File: src/rtl/minterm_pkg.sv
// Shared definitions for the minterm sweeper: FSM encoding and sweep constants.
package minterm_pkg;

    typedef enum logic [2:0] {
        S_IDLE   = 3'd0,
        S_DRIVE  = 3'd1,
        S_SETTLE = 3'd2,
        S_SAMPLE = 3'd3,
        S_DONE   = 3'd4
    } state_t;

    // Signature start value after reset or an accepted start.
    localparam logic [15:0] SIG_INIT   = 16'hFFFF;
    // Final minterm of a 7-input function; the index never wraps past it.
    localparam logic [6:0]  LAST_INDEX = 7'd127;

    // True in the states where a sweep is in flight.
    function automatic logic is_busy(input state_t s);
        return (s == S_DRIVE) || (s == S_SETTLE) || (s == S_SAMPLE);
    endfunction

endpackage

File: src/rtl/sig_crc16.sv
// Serial CRC-16 signature register: MSB-first shift with feedback polynomial POLY.
module sig_crc16
    import minterm_pkg::*;
#(
    parameter logic [15:0] POLY = 16'h1021
) (
    input  logic        clk,
    input  logic        rst,
    input  logic        clear,
    input  logic        en,
    input  logic        bit_in,
    output logic [15:0] sig
);

    logic [15:0] r_sig;

    // Signature register: reload on clear, fold one bit in per enabled cycle.
    // NOTE: clocked state uses non-blocking assignments so every register
    // samples pre-edge values regardless of statement order.
    always_ff @(posedge clk or posedge rst) begin
        if (rst) begin
            r_sig <= SIG_INIT;
        end else if (clear) begin
            r_sig <= SIG_INIT;
        end else if (en) begin
            r_sig <= {r_sig[14:0], 1'b0} ^ ((r_sig[15] ^ bit_in) ? POLY : 16'h0000);
        end
    end

    assign sig = r_sig;

endmodule

File: src/rtl/minterm_sweeper.sv
// Walks all 128 minterms of a 7-input function, samples its output after a
// configurable settle delay, and reports the ones count and a CRC signature.
module minterm_sweeper
    import minterm_pkg::*;
#(
    parameter int          SETTLE   = 1,
    parameter logic [15:0] SIG_POLY = 16'h1021
) (
    input  logic        clk,
    input  logic        rst,
    input  logic        start,
    input  logic        pause,
    input  logic        f_in,
    output logic        a,
    output logic        b,
    output logic        c,
    output logic        d,
    output logic        e,
    output logic        f,
    output logic        g,
    output logic        busy,
    output logic        done,
    output logic [7:0]  ones_count,
    output logic [15:0] signature
);

    // Last value of the wait counter before leaving SETTLE (unused when SETTLE=0).
    localparam logic [3:0] WAIT_LAST = (SETTLE > 0) ? 4'(SETTLE - 1) : 4'd0;

    state_t      r_state;
    state_t      w_next;
    logic [6:0]  r_index;
    logic [3:0]  r_wait;
    logic [7:0]  r_ones;
    logic        w_accept;
    logic        w_sample;
    logic        w_busy;

    assign w_busy   = is_busy(r_state);
    assign w_accept = (r_state == S_IDLE) && start;
    // A paused SAMPLE neither accumulates nor advances.
    assign w_sample = (r_state == S_SAMPLE) && !pause;

    // State register.
    always_ff @(posedge clk or posedge rst) begin
        if (rst) begin
            r_state <= S_IDLE;
        end else begin
            r_state <= w_next;
        end
    end

    // Next-state logic; pause freezes every in-flight state.
    // NOTE: w_next gets a default before the case so no path leaves it
    // unassigned, which would otherwise infer a latch.
    always_comb begin
        w_next = r_state;
        case (r_state)
            S_IDLE: begin
                if (start) begin
                    w_next = S_DRIVE;
                end
            end
            S_DRIVE: begin
                if (!pause) begin
                    w_next = (SETTLE > 0) ? S_SETTLE : S_SAMPLE;
                end
            end
            S_SETTLE: begin
                if (!pause && (r_wait == WAIT_LAST)) begin
                    w_next = S_SAMPLE;
                end
            end
            S_SAMPLE: begin
                if (!pause) begin
                    w_next = (r_index == LAST_INDEX) ? S_DONE : S_DRIVE;
                end
            end
            S_DONE: begin
                w_next = S_IDLE;
            end
            default: begin
                w_next = S_IDLE;
            end
        endcase
    end

    // Minterm index: cleared on accept, stepped after each sample, stops at 127.
    always_ff @(posedge clk or posedge rst) begin
        if (rst) begin
            r_index <= 7'd0;
        end else if (w_accept) begin
            r_index <= 7'd0;
        end else if (w_sample && (r_index != LAST_INDEX)) begin
            r_index <= r_index + 7'd1;
        end
    end

    // Settle wait counter: zeroed on leaving DRIVE, counts up through SETTLE.
    always_ff @(posedge clk or posedge rst) begin
        if (rst) begin
            r_wait <= 4'd0;
        end else if (w_accept) begin
            r_wait <= 4'd0;
        end else if ((r_state == S_DRIVE) && !pause) begin
            r_wait <= 4'd0;
        end else if ((r_state == S_SETTLE) && !pause && (r_wait != WAIT_LAST)) begin
            r_wait <= r_wait + 4'd1;
        end
    end

    // Ones counter: 8 bits so a full sweep of ones (128) fits.
    always_ff @(posedge clk or posedge rst) begin
        if (rst) begin
            r_ones <= 8'd0;
        end else if (w_accept) begin
            r_ones <= 8'd0;
        end else if (w_sample) begin
            r_ones <= r_ones + {7'd0, f_in};
        end
    end

    sig_crc16 #(
        .POLY   (SIG_POLY)
    ) u_sig (
        .clk    (clk),
        .rst    (rst),
        .clear  (w_accept),
        .en     (w_sample),
        .bit_in (f_in),
        .sig    (signature)
    );

    // Function inputs follow the index only while a sweep is in flight.
    assign {a, b, c, d, e, f, g} = w_busy ? r_index : 7'd0;
    assign busy       = w_busy;
    assign done       = (r_state == S_DONE);
    assign ones_count = r_ones;

endmodule

File: config.mk
export PLATFORM = asap7
export DESIGN_NAME = minterm_sweeper
export DESIGN_NICKNAME = d
export VERILOG_FILES = /design/src/rtl/minterm_pkg.sv /design/src/rtl/sig_crc16.sv /design/src/rtl/minterm_sweeper.sv
export SDC_FILE = /design/constraint.sdc
export NUM_CORES = 1
export LEC_CHECK = 0
export BUFFER_PORTS_ARGS = -buffer_cell BUFx2_ASAP7_75t_R
export CORE_MARGIN = 1.2
export CORE_UTILIZATION = 35
export CORNER = TC
export CTS_CLUSTER_SIZE = 25
export DETAILED_ROUTE_END_ITERATION = 6
export SKIP_CTS_REPAIR_TIMING = 1
export SKIP_LAST_GASP = 1
export SLEW_MARGIN = 20
export SYNTH_ARGS = -nofsm -noshare
export SYNTH_HDL_FRONTEND = slang
export SYNTH_SLANG_ARGS = --single-unit
export TNS_END_PERCENT = 30
File: constraint.sdc
# times in ps, capacitances in fF
create_clock -name clk -period 250 [get_ports clk]
set_clock_uncertainty 15 [all_clocks]
set_input_delay 50 -clock clk [delete_from_list [all_inputs] [get_ports clk]]
set_output_delay 50 -clock clk [all_outputs]
set_load 1 [all_outputs]
Yosys cells after proc, flatten, opt, wreduce, memory -nomap -nowiden
Index checks and enable logic that the tools add are counted.
{"block": "op_classes", "bitwise": 2, "n_mux": 17, "n_eq_ne": 10, "add_sub_neg": 3, "n_reduce_logical": 17}
{"cell": "$mux 16", "count": 2}
{"cell": "$mux 7", "count": 3}
{"cell": "$mux 8", "count": 2}
{"cell": "$xor 16x16->16", "count": 1}
{"cell": "$mux 3", "count": 5}
{"cell": "$mux 13", "count": 1}
{"cell": "$mux 4", "count": 3}
{"cell": "$pmux 3 s4", "count": 1}
{"cell": "$add 8x1->8", "count": 1}
{"cell": "$add 7x1->7 const B", "count": 1}
{"cell": "$eq 7x7->1 const B", "count": 1}
{"cell": "$logic_and 1x1->1", "count": 7}
{"cell": "$ne 7x7->1 const B", "count": 1}
{"cell": "$eq 3x2->1 const B", "count": 2}
{"cell": "$ne 2x2->1 const B", "count": 3}
{"cell": "$add 4x1->4 const B", "count": 1}
{"cell": "$logic_not 4->1", "count": 1}
{"cell": "$reduce_and 4->1", "count": 1}
{"cell": "$reduce_bool 2->1", "count": 2}
{"cell": "$reduce_bool 4->1", "count": 1}
{"cell": "$eq 3x1->1 const B", "count": 1}
{"cell": "$eq 3x3->1 const B", "count": 1}
{"cell": "$logic_not 3->1", "count": 1}
{"cell": "$reduce_bool 3->1", "count": 1}
{"cell": "4 further kinds", "count": 5}
{"block": "word_totals", "regBits": 38, "word_cells": 54, "out_inout_bits": 33}

Depth between registers and ports, before layout
{"block": "depth", "word_depth": 6, "ltp_mapped": 6}

Modules after synthesis
A second synthesis with hierarchy kept.
{"block": "unflattened", "cells_unflattened": 239, "area_unflattened_um2": 32.368}
{"module": "minterm_sweeper", "cells_each": 150, "seq_area_each_um2": 8.340, "area_per_inst_um2": 19.931, "n_inst": 1}
{"module": "sig_crc16", "cells_each": 89, "seq_area_each_um2": 6.065, "area_per_inst_um2": 12.437, "n_inst": 1}

Worst setup path after synthesis
OpenSTA, ideal clock, no wires.
{"block": "synth_timing", "kind": "register -> register", "from": "register r_state[2]", "to": "register r_index[1]", "setup_slack_ps": -26.1, "t_required_ps": 207.6, "t_arrival_ps": 233.7, "setup_time_ps": 27.4, "stages_incl_launch_ff": 7, "path_cell_list": "DFFASRHQNx1 -> INVx2 -> OR4x1 -> BUFx3 -> BUFx6f -> OR4x1 -> AOI21x1"}
{"block": "synth_between", "elab_chain_cells": 4, "elab_cells_between_ends": 7, "classes_between": "1 x eq/ne; 1 x mux; 5 x reduce/logical"}
{"item": "start, declared", "line_no": "minterm_sweeper.sv:30", "rtl": "state_t r_state;"}
{"item": "start signal, assigned", "line_no": "minterm_sweeper.sv:49", "rtl": "r_state <= w_next;"}
{"item": "$eq 3x2->1", "line_no": "minterm_sweeper.sv:42", "rtl": "assign w_sample = (r_state == S_SAMPLE) && !pause;"}
{"item": "$logic_and 1x1->1", "line_no": "minterm_sweeper.sv:42"}
{"item": "$logic_and 1x1->1", "line_no": "minterm_sweeper.sv:94", "rtl": "end else if (w_sample && (r_index != LAST_INDEX)) begin"}
{"item": "$reduce_bool 2->1 (no line)"}
{"item": "end signal, assigned", "line_no": "minterm_sweeper.sv:95", "rtl": "r_index <= r_index + 7'd1;"}
{"item": "end, declared", "line_no": "minterm_sweeper.sv:32", "rtl": "logic [6:0] r_index;"}
Several ways; a longest one is shown, not always the timed one.
A chain may end at the register's enable or synchronous reset.

Worst setup path after layout
{"block": "layout_timing", "from": "register r_state[1]", "to": "output port g"}
{"block": "layout_between", "elab_chain_cells": 4, "elab_cells_between_ends": 6, "classes_between": "3 x eq/ne; 1 x mux; 2 x reduce/logical"}
{"item": "$eq 3x1->1 or $eq 3x2->1 (tied branches)", "line_no": "minterm_pkg.sv:19", "rtl": "return (s == S_DRIVE) || (s == S_SETTLE) || (s == S_SAMPLE);"}
{"item": "$logic_or 1x1->1", "line_no": "minterm_pkg.sv:19"}
{"item": "$logic_or 1x1->1 *", "line_no": "minterm_pkg.sv:19"}
{"item": "$mux 7 *", "line_no": "minterm_sweeper.sv:135", "rtl": "assign {a, b, c, d, e, f, g} = w_busy ? r_index : 7'd0;"}
{"item": "end, declared", "line_no": "minterm_sweeper.sv:20", "rtl": "output logic g,"}
Every way passes the cells marked *; elsewhere a longest branch is shown, timed or not.

==> impl_metrics.tcl <==
set metrics [dict create \
    outcome "finished with violations" \
    violations "setup timing" \
    grt.total_usage_pct 5.818 \
    ant_nets 0 \
    first_pass_iters 2 \
    yosys_warnings 1 \
    num_io_pins 38 \
    final_util_pct 49.07 \
    postSynthCellCount 230 \
    antenna_cells 0 \
    avgSynthCellArea_um2 0.1370 \
    fin_crit_sh_pct 119.3 \
    wl_m2_um 278 \
    cts_tree "built" \
    crit_top_cell "BUFx3" \
    synthArstFlopShare_pct 100.0 \
    hold_class "in -> async" \
    dr_wl_m4_um 46 \
    worst-setup-path-type "reg -> out" \
    cp.arrival_ps 233 \
    startpoint_type "register" \
    port_buffers 37 \
    gp_congestion 0.5445 \
    num_vias 2436 \
    h-tree-depth 2 \
    hpwl_um 499.2 \
    leakagePower_nw 35.63 \
    max_freq_mhz 3352 \
    grt_max_degree 17 \
    fin_nets 348 \
    seq_area_um2 14.41 \
    synth_top_area_cell "DFFASRHQNx1" \
    r2r-end "ones_count[6]$_DFFE_PP0P_" \
    synthToLayoutAreaGrowth_pct 34.34 \
    synthMostInstantiatedCell "DFFASRHQNx1" \
    synth_commonest_cells "DFFASRHQNx1 (38), INVx1 (36), NAND2x1 (31), AO21x1 (24), AND3x1 (12)" \
    grt_pass1_vias 2225 \
    drive_above_1_share_pct 35.76 \
    layout.cells.non_filler 412 \
    reg2reg_from "r_state[0]$_DFFE_PP0P_" \
    crit_path_cell_trace "NAND2x2 -> BUFx3 -> AND3x1 -> BUFx3" \
    final_max_slew_viol_count 0 \
    overflow 0 \
    post-place-cells 393 \
    r2r_cells 6 \
    netlist_area_um2 31.51 \
    clock_latency_ps 54 \
    wl_um 668 \
    routedWlPerCell_um 1.621 \
    clk_pin_slew_ps 36 \
    via_per_inst 5.913 \
    period_minus_slack_ps 298.4 \
    rsz0062_at_grt "yes" \
    synth_seq_cells 38 \
    max_slew.worst_pin.slew_ps 82.10 \
    r2r_slack_ps -36 \
    setup_viol 44 \
    dieHeight_um 11.89 \
    cp-end-kind "output pin" \
    wl_m3_um 318 \
    drc_errors 0 \
    synthDistinctLibCells 32 \
    finalWorstSetupSlack_ps -48.36 \
    finalHoldViolCount 0 \
    clk_path_buf_depth 2 \
    cts_root_buf "BUFx2" \
    grt_pass1_wl_um 1055 \
    peakVddDrop_mv 4.284 \
    slowest_delay_ps 82 \
    first_iter_violations 33 \
    crit_required_ps 185 \
    power_density_mw_per_mm2 18700 \
    initial_core_util_pct 36.53 \
    multiInputGateArea_um2 14.48 \
    critPathSlowestCell "DFFASRHQNx1" \
    synth_area_leaders "DFFASRHQNx1 (46%), NAND2x1 (8.6%), AO21x1 (6.7%)" \
    seq_area_frac_synth_pct 45.72 \
    synthFlopType "DFFASRHQNx1" \
    yosys.area.top_type_share_pct 45.72 \
    max_slew_margin_pct 74.34 \
    fill_cells 447 \
    die_area_um2 141.3 \
    coreArea_um2 86.26 \
    die_w_um 11.89 \
    critPathMaxFanout 4 \
    cap_violations 0 \
    cts_buffers 5 \
    placementRows 34 \
    cts_sinks 38 \
]
[critical path: cells and delay by family, from the launching register on]
| family | cells | cell delay [ps] |
|---|---|---|
| simple gates | 2 | 56 |
| buf+inv | 2 | 43 |
| flops | 1 | 82 |
[power breakdown]
| part | internal, mW | switching, mW | total (mW) |
|---|---|---|---|
| sequential | 0.211 | 0.0417 | 0.253 |
| clock | 0.0543 | 0.0599 | 0.114 |
| combinational | 0.229 | 0.195 | 0.424 |
| total | 0.495 | 0.297 | 0.792 |
[worst max path at each step]
stage / startpoint / to / slack, ps / depth (start not counted)
2_1_floorplan: r_state[2]$_DFFE_PP0P_ / r_index[1]$_DFFE_PP0P_ / -21 / 6
6_report: r_state[1]$_DFFE_PP0P_ / g / -48 / 4
3_3_place_gp: r_state[1]$_DFFE_PP0P_ / r_index[6]$_DFFE_PP0P_ / -10 / 4
4_1_cts: r_state[1]$_DFFE_PP0P_ / f / -68 / 4
3_5_place_dp: r_state[1]$_DFFE_PP0P_ / r_index[6]$_DFFE_PP0P_ / -13 / 4
5_1_grt: r_state[0]$_DFFE_PP0P_ / g / -57 / 5
[final cells by class]
cell class,count,share of cell area [%]
Multi-Input combinational cell,141,34.21
Sequential cell,38,34.03
Timing Repair Buffer,81,17.19
Tap cell,68,4.685
Inverter,38,4.030
Tie cell,38,3.927
Clock buffer,8,1.929
[kinds of logic after synthesis]
logic type      after synthesis  synth area share, %
simple gates                 92                27.49
buf+inv                      50                8.746
flops                        38                45.72
xor+xnor                      6                3.054
other cells                   1               0.1388
compound gates               43                14.85
[state kept, by name, summed over array words and instances, names as in the netlist]
register / flops
r_index: 7
u_sig.sig: 16
r_state: 3
r_wait: 4
ones_count: 8
[cell usage in the layout, fill, tap and decap left out, types with 3 or more instances in the layout]
master and count:
INVx1 35, BUFx6f 8, OR5x1 5, NAND2x1 28
NAND2x2 3, OR3x1 9, INVx2 3, NOR2x1 6
OAI21x1 4, AND3x1 12, XNOR2x2 5, AND4x1 4
DFFASRHQNx1 38, AOI21x1 5, AND2x2 8, BUFx2 37
BUFx3 41, OR2x2 3, TIEHIx1 38, AND5x1 3
OR4x1 7, OA211x2 3, AO21x1 24
[per-stage QoR]
stage / total power, mW / TNS [ps] / worst slack [ps] / hold WS [ps] / instance area, µm²
finish: 0.7915 / -1172 / -48.36 / 8.219 / 42.33
global route: 0.8230 / -1471 / -56.81 / 7.320 / 42.33
CTS: 0.7489 / -731.4 / -67.61 / -8.379 / 40.93
detailed placement: 0.6372 / -75.57 / -13.15 / 49.47 / 40.11
global placement: 0.6349 / -59.56 / -9.991 / 48.78 / 40.11
floorplan: 0.5144 / -107.3 / -20.75 / 44.77 / 33.13
[layer usage]
metal	up-vias	track usage, %	share of wire (%)
M1	950	-	-
M4	26	1.957	6.9
M2	1370	13.66	42
M3	90	10.96	48
M7	-	0	0
M5	0	1.961	3.7
M6	0	0	0
No activity file was read; power rests on OpenSTA's default activity.
